**src/rtl/demux_stream_if.sv**
```systemverilog
// demux_stream_if: handshake bundle between a producer, the demux and its consumers.
// Ports: in* = producer side (valid/ready/data/select/broadcast), out* = per-channel consumer side, dropCount = status.
interface demux_stream_if #(
   parameter int WIDTH    = 8,
   parameter int CHANNELS = 4,
   parameter int SEL_W    = 2,
   parameter int COUNT_W  = 8
);
   logic                      inValid;
   logic                      inReady;
   logic [WIDTH-1:0]          inData;
   logic [SEL_W-1:0]          inSelect;
   logic                      inBroadcast;
   logic [CHANNELS-1:0]       outValid;
   logic [CHANNELS-1:0]       outReady;
   logic [CHANNELS*WIDTH-1:0] outData;
   logic [COUNT_W-1:0]        dropCount;

   // master: the surrounding producer and consumers
   modport master (
      output inValid, inData, inSelect, inBroadcast, outReady,
      input  inReady, outValid, outData, dropCount
   );

   // slave: the demux itself
   modport slave (
      input  inValid, inData, inSelect, inBroadcast, outReady,
      output inReady, outValid, outData, dropCount
   );
endinterface

```
**src/rtl/demux_stream.sv**
```systemverilog
// demux_stream: routes one valid/ready stream to one of CHANNELS outputs (or all, on broadcast),
// one holding register per channel. Ports: clk, reset (sync, active-high), bus (demux_stream_if.slave).
module demux_stream #(
   parameter int WIDTH    = 8,
   parameter int CHANNELS = 4,
   parameter int SEL_W    = 2,
   parameter int COUNT_W  = 8
) (
   input logic           clk,
   input logic           reset,
   demux_stream_if.slave bus
);
   typedef enum logic {EMPTY, FULL} ch_state_e;

   ch_state_e           state_q [CHANNELS];
   ch_state_e           state_d [CHANNELS];
   logic [WIDTH-1:0]    data_q  [CHANNELS];
   logic [COUNT_W-1:0]  cnt_q, cnt_d;

   logic [CHANNELS-1:0] free;
   logic [CHANNELS-1:0] tgt;
   logic [CHANNELS-1:0] load;
   logic                in_range;
   logic                accept;
   logic                drop;

   // Routing decode; inReady never looks at inValid.
   always_comb begin
      free     = '0;
      tgt      = '0;
      in_range = int'(bus.inSelect) < CHANNELS;
      for (int i = 0; i < CHANNELS; i++) begin
         free[i] = (state_q[i] == EMPTY) || bus.outReady[i];
         tgt[i]  = bus.inBroadcast || (int'(bus.inSelect) == i);
      end
      if (bus.inBroadcast)
         bus.inReady = &free;
      else if (in_range)
         bus.inReady = |(tgt & free);
      else
         bus.inReady = 1'b1;
      accept = bus.inValid && bus.inReady;
      // tgt is empty for an out-of-range select, so nothing loads
      load   = accept ? tgt : '0;
      drop   = accept && !bus.inBroadcast && !in_range;
   end

   // Per-channel next state: load beats drain beats hold.
   always_comb begin
      for (int i = 0; i < CHANNELS; i++) begin
         state_d[i] = state_q[i];
         if (load[i])
            state_d[i] = FULL;
         else if (state_q[i] == FULL && bus.outReady[i])
            state_d[i] = EMPTY;
      end
      cnt_d = cnt_q;
      if (drop && cnt_q != '1)
         cnt_d = cnt_q + COUNT_W'(1);
   end

   always_ff @(posedge clk) begin
      if (reset) begin
         for (int i = 0; i < CHANNELS; i++) begin
            state_q[i] <= EMPTY;
            data_q[i]  <= '0;
         end
         cnt_q <= '0;
      end else begin
         for (int i = 0; i < CHANNELS; i++) begin
            state_q[i] <= state_d[i];
            if (load[i])
               data_q[i] <= bus.inData;
         end
         cnt_q <= cnt_d;
      end
   end

   always_comb begin
      bus.outValid = '0;
      bus.outData  = '0;
      for (int i = 0; i < CHANNELS; i++) begin
         bus.outValid[i]                 = (state_q[i] == FULL);
         bus.outData[i*WIDTH +: WIDTH]   = data_q[i];
      end
      bus.dropCount = cnt_q;
   end
endmodule

```
**src/flat_wrapper.sv**
```systemverilog
// flat-port wrapper written by rule: the top's interface ports become plain ports
module demux_stream_flat 
#(
   parameter int WIDTH    = 8,
   parameter int CHANNELS = 4,
   parameter int SEL_W    = 2,
   parameter int COUNT_W  = 8
)
  (clk, reset, bus_inValid, bus_inData, bus_inSelect, bus_inBroadcast, bus_outReady, bus_inReady, bus_outValid, bus_outData, bus_dropCount);
  demux_stream_if #(.WIDTH(WIDTH), .CHANNELS(CHANNELS), .SEL_W(SEL_W), .COUNT_W(COUNT_W)) bus_i ();
  input logic clk;
  input logic reset;
  input wire logic [$bits(bus_i.inValid)-1:0] bus_inValid;
  input wire logic [$bits(bus_i.inData)-1:0] bus_inData;
  input wire logic [$bits(bus_i.inSelect)-1:0] bus_inSelect;
  input wire logic [$bits(bus_i.inBroadcast)-1:0] bus_inBroadcast;
  input wire logic [$bits(bus_i.outReady)-1:0] bus_outReady;
  output wire logic [$bits(bus_i.inReady)-1:0] bus_inReady;
  output wire logic [$bits(bus_i.outValid)-1:0] bus_outValid;
  output wire logic [$bits(bus_i.outData)-1:0] bus_outData;
  output wire logic [$bits(bus_i.dropCount)-1:0] bus_dropCount;
  assign bus_i.inValid = bus_inValid;
  assign bus_i.inData = bus_inData;
  assign bus_i.inSelect = bus_inSelect;
  assign bus_i.inBroadcast = bus_inBroadcast;
  assign bus_i.outReady = bus_outReady;
  assign bus_inReady = bus_i.inReady;
  assign bus_outValid = bus_i.outValid;
  assign bus_outData = bus_i.outData;
  assign bus_dropCount = bus_i.dropCount;
  demux_stream #(.WIDTH(WIDTH), .CHANNELS(CHANNELS), .SEL_W(SEL_W), .COUNT_W(COUNT_W)) u_core (.clk(clk), .reset(reset), .bus(bus_i));
endmodule
```
**config.mk**
```make
export PLATFORM = ihp-sg13g2
export DESIGN_NAME = demux_stream_flat
export DESIGN_NICKNAME = d
export VERILOG_FILES = /design/src/rtl/demux_stream_if.sv /design/src/rtl/demux_stream.sv /design/src/flat_wrapper.sv
export SDC_FILE = /design/constraint.sdc
export NUM_CORES = 1
export LEC_CHECK = 0
export BUFFER_PORTS_ARGS = -buffer_cell sg13g2_buf_2
export CELL_PAD_IN_SITES_DETAIL_PLACEMENT = 1
export CELL_PAD_IN_SITES_GLOBAL_PLACEMENT = 2
export CORE_ASPECT_RATIO = 0.6
export CORE_MARGIN = 18
export CORE_UTILIZATION = 35
export CTS_BUF_LIST = sg13g2_buf_8
export CTS_CLUSTER_DIAMETER = 40
export DETAILED_ROUTE_END_ITERATION = 12
export HOLD_SLACK_MARGIN = 0.03
export PLACE_DENSITY = 0.8
export SYNTH_ARGS = -nofsm -noshare
export SYNTH_HDL_FRONTEND = slang
export SYNTH_SLANG_ARGS = --single-unit
```
**constraint.sdc**
```tcl
create_clock -name clk -period 1.38 [get_ports clk]
set_input_delay 0 -clock clk [delete_from_list [all_inputs] [get_ports clk]]
set_output_delay 0 -clock clk [all_outputs]
set_load 0.01 [all_outputs]
```
==> impl_results.md, run 1 <==
- Seq cells post-synth: 36
- Number of fill cells: 605
- Slew headroom: 88.3%
- Vias: 1,259
- RD Place Congestion: 0.500
- Worst-Skew Late Latency: approximately 0.17 ns
- Number of global-route vias before repair: 1,480
- Final setup viols: 0
- Core area: 8830 µm²
- Die height: 110 µm
- Tap Cells: 0
- Final Hold Fails: 0
- Register area: 1760 µm²
- Post-Synthesis Cells: 157
- Final Skew: between 0.0015 and 0.002 ns
- 1st-iter DRT viols: 40
- Ratio of cells with drive above 1 in the final layout: 27.3%
- Die X: 159 µm
- Largest net degree at the start of global routing: 9
- Num ports: between 60 and 70
- First-pass GRT wire length: 9950 µm
- Clock-pin transition on the worst setup and hold timing paths: 0.03 ns
- First drt pass iteration count: 4
- Total track usage: under 10%
- Max-Cap Viols: 0
- Metal4 Use GR: 0%
- Synthesized cell area: 3200 µm²
- DRC viols: 0
- Placed cell area: 3890 µm²
- CTS tree: built
- Critical path's slowest cell: nand4_1
- DIE AREA: 17,500 µm²
- Slew Viols, Final: 0
- Critical path peak fanout: 5
- Area grow syn2layout: 29.7%
- Nets: 276
- Final min period: ~1.2 ns
- Average wire per standard cell: 25.0 µm
- Arr. time, crit path: 1.27 ns
- Final wirelength: 6510 µm
- Worst Hold Class: primary input to flip-flop
- Fin Setup TNS: 0 ns
- Worst vdd ir: 7210 µV
- Grt peak-use layer: Metal2
- CTS Buf Count: 9
- Status: finished, final reports clean
- Syn Area/Cell: 20.4 µm²
- Post-DP HPWL: ~5200 µm
- Power Density: 623 nW/µm²
- Vias per cell: a little under 5
- Row count: 19
- Design area: just over 4000 µm²
- Clock buffer depth: 2
- Antenna cells: 0
- Clock root buffer: buf_8
- Overflow after GRT: 0
- Kind of critical path: flip-flop to flip-flop
- Crit path top cell by count: nand4_1
- Sink Count: 36
- Final period util: about 89%
- Synth Warn #: 1
- Util after Layout: 47.0%
- Post-DRT Antenna Nets: 0
- Initial Utilization: 36.2%
- Crit-path cells: nand2b_1, nand4_1, nand2_1, nand4_1, buf_1, mux2_1
- Register area share after synthesis: between 50% and 60%
- CP Data Required Time: 1.43 ns
- Initial antenna violation count: 0
- Post-CTS setup repair buffer count: 0
- Worst setup SP type: flip-flop
- Area of the multi-input gates: 1210 µm²
- Netlist cell types: 21
- Unrepaired setup endpoints after global routing: no
- Fmax: 0.816 GHz
- CP peak stage delay: 0.29 ns
- H-tree depth reported by CTS: 3
- CP Capture Type: flip-flop
- # port buffers: 54
- Max-fanout violation count: 0
- Worst-margin pin slew: roughly 0.29 ns
- Hold slack: 0.0666 ns
- Metal3 Track Usage GR: 9.05%
- Static Leak: 292 nW
- Metal2 usage: 12.4%
placed cells by master (no fill, tap or decap):
cell and n:
nand2_1 2, nor2_1 1, buf_8 9, nor2b_2 2, a21oi_1 4, tiehi 36
a22oi_1 1, dfrbpq_1 36, mux2_1 32, a21o_1 1, o21ai_1 1, nand3_1 1
buf_2 57, nand4_1 5, nand2b_2 2, nand2b_1 2, buf_1 10, or2_1 3
buf_4 1, and2_1 1, tielo 8, dlygate4sd3_1 1, nor2b_1 40, inv_1 4
sequential cells by signal, indices dropped and copies added, names as in the netlist:
signal	count
u_core.state_q	4
u_core.data_q	32
worst max-delay path, delay by kind of cell (launching register included):
family | cells | cell delay, ns
buf+inv | 1 | 0.18
flops | 1 | 0.18
mux | 1 | 0.16
simple gates | 4 | 0.59
worst paths after layout:
| path | startpoint | end | slack [ns] | cells after the start |
|---|---|---|---|---|
| max | u_core.state_q[0]$_SDFF_PP0_ | u_core.data_q[0][7]$_SDFFCE_PN0P_ | 0.16 | 6 |
| min | bus_outReady[1] | u_core.state_q[1]$_SDFF_PP0_ | 0.07 | 3 |
| max reg2reg | u_core.state_q[0]$_SDFF_PP0_ | u_core.data_q[0][7]$_SDFFCE_PN0P_ | 0.16 | 6 |
| min reg2reg | u_core.state_q[1]$_SDFF_PP0_ | u_core.state_q[1]$_SDFF_PP0_ | 0.32 | 2 |
cells by family after synthesis:
logic type             Yosys count  synth area share [%]
other                            2                 0.454
AO/OA/AOI/OAI                    7                  2.16
flip-flops                      36                  55.2
AND/OR/NAND/NOR                 59                  17.4
buffers and inverters           21                  6.59
multiplexers                    32                  18.2
cells in the mapped netlist:
library cell   count  area (µm²)
nand3_1            1        9.07
nor2b_1           40         363
a21o_1             1        12.7
dlygate4sd2_1      3        43.5
a21oi_1            4        36.3
nor2b_2            2        25.4
o21ai_1            1        9.07
nand2b_1           2        18.1
tielo              1        7.26
buf_1             13        94.3
buf_4              5        72.6
nor2_1             1        7.26
or2_1              3        27.2
a22oi_1            1        10.8
nand2_1            2        14.5
nand2b_2           2        29.0
mux2_1            32         581
nand4_1            5        54.4
tiehi              1        7.26
dfrbpq_1          36        1760
and2_1             1        9.07
power by group:
group / internal [mW] / switching [mW]
Sequential: 1.50 / 0.0219
Clock: 0.487 / 0.288
Combinational: 0.155 / 0.129
Total: 2.14 / 0.439
per-stage QoR:
step	power, mW	worst slack [ns]	cells
3_5_place_dp	1.82	0.162	246
5_1_grt	2.67	0.0289	260
6_report	2.58	0.155	260
4_1_cts	2.61	0.143	260
2_1_floorplan	1.72	0.429	199
3_3_place_gp	1.82	0.196	246
final cells by class:
class / instances / area share, %
Tie cell: 44 / 7.71
Clock buffer: 9 / 5.12
Multi-Input combinational cell: 98 / 29.1
Timing Repair Buffer: 69 / 15.0
Clock inverter: 4 / 0.525
Sequential cell: 36 / 42.6
timing repair:
| action | in CTS | in global routing |
|---|---|---|
| hold buffers | 1 | 0 |
| gates resized for setup | 0 | 0 |
| hold endpoints to repair | 2 | 0 |
routing by layer:
| metal | wire length (µm) | vias up |
|---|---|---|
| Metal2 | 3330 | 554 |
| Metal3 | 3160 | 5 |
| Metal4 | 12 | 0 |
| Metal5 | 0 | - |
| Metal1 | - | 700 |
Power figures use the tool's default switching activity.
==> run 2: changes to the inputs <==
Settings changed: GPL_TIMING_DRIVEN from default to 0.
==> impl_results.md, run 2 (same netlist as run 1, synthesis figures left out) <==
- Nets: between 200 and 300
- Slew Viols, Final: 0
- Total track usage: around 5.7%
- Placed cells: 260
- Switching Fraction: 16.9%
- Arr. time, crit path: 1.24 ns
- Routed wl Metal3: 3510 µm
- Vias per cell: between 4 and 5
- Final Skew: 0.00253 ns
- Max-fanout violation count: 0
- Worst Hold Class: primary input to flip-flop
- Slew headroom: 91.7%
- Largest net degree at the start of global routing: 9
- Power Density: 605 nW/µm²
- Overflow after GRT: 0
- Number of fill cells: 605
- Pint: 2.16 mW
- Row count: 19
- Initial Utilization: 36.2%
- Commonest non-fill, non-tap cell in the layout: buf_2
- Largest register FFs: 32
- Reg power frac: 58.6%
- Largest regs: u_core.data_q x32, u_core.state_q x4
- Most flops, register: u_core.data_q
- First-pass GRT wire length: around 11,000 µm
- 1st-iter DRT viols: 31
- RD Place Congestion: 0.500
- Core area: 8830 µm²
- Final non-filler cell total: 274
- Initial antenna violation count: 0
- Total power: 2.60 mW
- Area of the multi-input gates: ~1200 µm²
- Tap Cells: 0
- Antenna cells: 0
- Worst-margin pin slew: approximately 0.21 ns
- Average wire per standard cell: 25.3 µm
- Most frequent cells in the layout: buf_2, nor2b_1, dfrbpq_1, tiehi, mux2_1
- Clock power frac: 29.7%
- Ratio of cells with drive above 1 in the final layout: 27.7%
- Final setup viols: 0
- Worst setup SP type: flip-flop
- # port buffers: 53
- Sink Count: 36
- CTS tree: built
- Clock buffer depth: 2
- Crit-path cells: nand2b_1, o21ai_1, nand3_1, buf_4, nand4_1, buf_4, buf_2, mux2_1
- Die X: 159 µm
- Clock-pin transition on the worst setup and hold timing paths: 0.03 ns
- Max-Cap Viols: 0
- Area grow syn2layout: 34.4%
- CP Capture Type: flip-flop
- Hold-fix buffers at CTS: 0
- Number of global-route vias before repair: between 1.5k and 2k
- Final period util: slightly below 90%
- Gate power share: a little under an eighth
- Final min period: 1.19 ns
- CTS Buf Count: 9
- Static Leak: approximately 280 nW
- Metal4 WL: 9 µm
- Unrepaired setup endpoints after global routing: no
- Post-DP HPWL: 5550 µm
- Num ports: 63
- Post-DRT Antenna Nets: 0
- Clock root buffer: buf_8
- DRC viols: 0
- Switching power: ~440 µW
- Register area: 1760 µm²
- Fin Setup TNS: 0 ns
- Crit path top cell by count: buf_4
- Final Hold Fails: 0
- DIE AREA: 17,500 µm²
- Fmax: approximately 0.84 GHz
- Critical path's slowest cell: mux2_1
- Metal2 wire length: 3410 µm
- H-tree depth reported by CTS: 3
- Worst-Skew Late Latency: 0.17 ns
- Die height: 110 µm
- Vias: 1,290
- CP peak stage delay: approximately 0.20 ns
- Critical path peak fanout: 8
- Status: finished, final reports clean
- Worst vdd ir: 8850 µV
- First drt pass iteration count: 3
- Kind of critical path: flip-flop to flip-flop
- Final wirelength: 6930 µm
- CP Data Required Time: between 1 and 1.5 ns
-- run 2: changes by cell type in the layout (fill, tap and decap cells not counted), sizes merged --
| cell | change |
|---|---|
| buf | +12 |
| dlygate4sd2 | +3 |
| dlygate4sd3 | -1 |
-- run 2: stage by stage --
step | cell area [µm²] | utilization (%) | setup slack, ns | hold slack, ns
finish | 4290 | 48.7 | 0.186 | 0.0606
global route | 4290 | 48.7 | 0.0898 | 0.0560
CTS | 4280 | 48.5 | 0.00323 | 0.0553
detailed placement | 4040 | 45.8 | -0.0261 | 0.239
global placement | 3980 | 45.1 | 0.242 | 0.242
floorplan | 3500 | - | 0.429 | 0.159
-- run 2: worst max-delay path: cells and delay by family (launching register included) --
family                 cells  cell delay (ns)
buffers and inverters      3             0.38
AND/OR/NAND/NOR            3             0.25
multiplexers               1             0.20
flip-flops                 1             0.18
AO/OA/AOI/OAI              1             0.06
-- run 2: timing repair --
item,in CTS,in global routing
gates resized for setup,3,1
pin swaps,0,1
endpoints found under the hold margin,0,0
endpoints found under the setup margin,11,13
setup buffers,0,1
-- run 2: path summary, 6_finish.rpt --
| path | to | start | slack [ns] | cells past startpoint |
|---|---|---|---|---|
| worst max-delay path | u_core.data_q[3][3]$_SDFFCE_PN0P_ | u_core.state_q[0]$_SDFF_PP0_ | 0.19 | 8 |
| worst min-delay path | u_core.state_q[2]$_SDFF_PP0_ | bus_outReady[2] | 0.06 | 3 |
| worst max register to register | u_core.data_q[3][3]$_SDFFCE_PN0P_ | u_core.state_q[0]$_SDFF_PP0_ | 0.19 | 8 |
| worst min register to register | u_core.state_q[1]$_SDFF_PP0_ | u_core.state_q[1]$_SDFF_PP0_ | 0.32 | 2 |
-- run 2: layout make-up --
type                            count  share of cell area, %
Tie cell                           44                   7.44
Timing Repair Buffer               62                   13.1
Sequential cell                    36                   41.1
Multi-Input combinational cell     98                   28.1
Buffer                             21                   4.90
Clock buffer                        9                   4.94
Clock inverter                      4                  0.507
-- run 2: power groups by stage --
stage / sequential [mW] / clock (mW) / combinational (mW)
floorplan: 1.54 / 0 / 0.178
global route: 1.53 / 0.839 / 0.335
CTS: 1.52 / 0.791 / 0.306
finish: 1.52 / 0.771 / 0.304
global placement: 1.53 / 0 / 0.292
detailed placement: 1.54 / 0 / 0.302
-- run 2: layer usage --
layer	GRT usage [%]	vias to the layer above	share of wire, %
Metal1	-	729	-
Metal2	12.5	559	49
Metal3	10.6	2	51
Metal4	0	0	0.13
Metal5	0	-	0
==> run 3: changes to the inputs <==
Settings changed: ABC_AREA from default to 1, ABC_CLOCK_PERIOD_IN_PS from default to 1380, CORE_ASPECT_RATIO 0.6 to 1.1, CORE_UTILIZATION 35 to 33, PLACE_DENSITY 0.8 to 0.79.
==> impl_results.md, run 3 <==
- Synthesized cell area: 3400 µm²
- Commonest non-fill, non-tap cell in the layout: buf_2
- Ratio of cells with drive above 1 in the final layout: 27.4%
- Vias per cell: 5.11
- Slew Viols, Final: 0
- Largest net degree at the start of global routing: 9
- # port buffers: 54
- Antenna cells: 0
- Largest regs: u_core.data_q x32, u_core.state_q x4
- Kind of critical path: flip-flop to flip-flop
- Syn Area/Cell: about 16 µm²
- Main combinational cell family by area after synthesis: simple AND/OR/NAND/NOR gates
- Post-DP HPWL: 6700 µm
- Final min period: approximately 1.3 ns
- Post-Synthesis Cells: 217
- Area grow syn2layout: 37.0%
- Count leader, synth: nand2_1
- RD Place Congestion: about 0.52
- Synth Warn #: 1
- Mux contribution to synthesized area: 0%
- Row count: 27
- Final period util: approximately 91%
- Leading area contributor after synthesis: dfrbpq_1
- Initial antenna violation count: 0
- XOR/XNOR Fraction of Synth Area: 0%
- Status: finished, final reports clean
- Number of fill cells: 726
- Num ports: 63
- Register area share after synthesis: 51.9%
- Largest register FFs: 32
- Most frequent cells in the layout: buf_2, nand2_1, nand4_1, dfrbpq_1, tiehi
- Metal2 wire length: ~4600 µm
- Dpl ws: -0.0430 ns
- DRC viols: 0
- CTS Buf Count: 9
- Final Hold Fails: 0
- Synth top cells by count: nand2_1, dfrbpq_1, nand4_1, nand3_1, buf_1
- Metal4 WL: around 78 µm
- Clock root buffer: buf_8
- Vias: 1,787
- Clock buffer depth: 2
- Worst-Skew Late Latency: 0.17 ns
- Total power: 2.63 mW
- Clock-pin transition on the worst setup and hold timing paths: approximately 0.03 ns
- Commonest register cell after synthesis: dfrbpq_1
- Worst setup margin: 0.121 ns
- Critical path peak fanout: 8
- Number of global-route vias before repair: 1,964
- Fmax: 0.794 GHz
- 1st-iter DRT viols: 85
- DIE AREA: 18,900 µm²
- Post-DRT Antenna Nets: 0
- First drt pass iteration count: 4
- Main area contributors after synthesis: dfrbpq_1, nand4_1, nand2_1, nand3_1, buf_1
- Final setup viols: 0
- Compound-Gate Fraction of Synth Area: 1.60%
- Worst Hold Class: primary input to flip-flop
- Max-Cap Viols: 0
- Worst setup SP type: flip-flop
- Final Skew: 0.00212 ns
- Seq cells post-synth: 36
- CP Data Required Time: 1.43 ns
- Most flops, register: u_core.data_q
- Max-fanout violation count: 0
- Worst vdd ir: 6570 µV
- Netlist cell types: 21
- Static Leak: 313 nW
- Nets: 366
- Die height: approximately 140 µm
- Final wirelength: 8400 µm
- CTS tree: built
- Sink Count: 36
- Synth top area share: 51.9%
- Average wire per standard cell: ~24 µm
- Overflow after GRT: 0
- Worst-margin pin slew: 0.168 ns
- Power Density: 565 nW/µm²
- H-tree depth reported by CTS: 3
- Routed wl Metal3: 3700 µm
- Tap Cells: 0
- Hold Path Cell Cnt: 3
- Slew headroom: 93.3%
- Arr. time, crit path: 1.31 ns
- Total track usage: between 6 and 7%
- First-pass GRT wire length: 12,900 µm
- Core area: 9850 µm²
- Worst R2R Path Depth: 12
- Post-synthesis simple-gate area fraction: between 30% and 40%
- CP Capture Type: flip-flop
- Initial Utilization: between 30% and 40%
- Die X: 133 µm
-- run 3: changes by cell type in the layout (fill, tap and decap cells not counted), sizes merged, moves of 3 or more --
| cell | delta |
|---|---|
| nand2 | +45 |
| nor2b | -41 |
| mux2 | -32 |
| nand3 | +32 |
| nand4 | +31 |
| buf | +22 |
| nor2 | +13 |
| inv | +11 |
| dlygate4sd2 | -3 |
| dlygate4sd3 | +3 |
| or2 | -3 |
-- run 3: layout make-up --
type | instances | area, µm² | share of cell area (%)
multi-input combinational | 141 | 1270 | 27.3
timing repair buffer | 78 | 720 | 15.5
sequential | 36 | 1760 | 37.9
clock buffer | 9 | 212 | 4.56
tie | 44 | 319 | 6.85
inverter | 11 | 65.3 | 1.40
clock inverter | 4 | 21.8 | 0.467
buffer | 27 | 283 | 6.07
-- run 3: cells by family after synthesis --
kind of cell           Yosys count
AOI/OAI and AO/OA                6
and+or+nand+nor                135
DFF                             36
buffers and inverters           38
other                            2
-- run 3: where the power goes --
part	internal (mW)	switching (mW)
combinational	0.144	0.186
sequential	1.50	0.0206
clock	0.487	0.296
-- run 3: final timing paths --
path                                             to  slack [ns]                               from
setup reg to reg  u_core.data_q[3][2]$_SDFFCE_PN0P_        0.12       u_core.state_q[1]$_SDFF_PP0_
hold / removal    u_core.data_q[1][6]$_SDFFCE_PN0P_        0.05                      bus_inData[6]
hold reg to reg   u_core.data_q[1][0]$_SDFFCE_PN0P_        0.30  u_core.data_q[1][0]$_SDFFCE_PN0P_
setup / recovery  u_core.data_q[3][2]$_SDFFCE_PN0P_        0.12       u_core.state_q[1]$_SDFF_PP0_
-- run 3: routing by layer --
metal	GRT usage (%)	share of wire (%)
Metal5	0	0
Metal3	9.70	44
Metal4	0	0.93
Metal2	16.5	55
-- run 3: what timing repair did --
action / in CTS / in global routing
hold buffers: 3 / 0
endpoints found under the hold margin: 7 / 0
gates resized for setup: 0 / 7
endpoints found under the setup margin: 17 / 26
setup buffers: 1 / 2
pin swaps: 1 / 3
-- run 3: through the flow --
stage	std cells	setup TNS, ns	utilization, %	hold slack [ns]	area (µm²)
3_5_place_dp	331	-0.126	43.9	0.174	4330
3_3_place_gp	313	0	42.6	0.169	4190
6_report	350	0	47.3	0.0458	4660
2_1_floorplan	259	0	-	0.0527	3710
4_1_cts	348	0	47.0	0.0366	4630
5_1_grt	350	-0.0537	47.3	0.0430	4660
-- run 3: critical path, stage by stage (launching register included) --
cell and delay (ns):
dfrbpq_1 0.19, inv_2 0.03, nor2_1 0.05, nor2_2 0.08, nand2_2 0.06, nand2_2 0.06
inv_2 0.04, nor3_2 0.11, buf_8 0.11, buf_8 0.07, buf_1 0.15, nand4_1 0.12
nand2_1 0.06
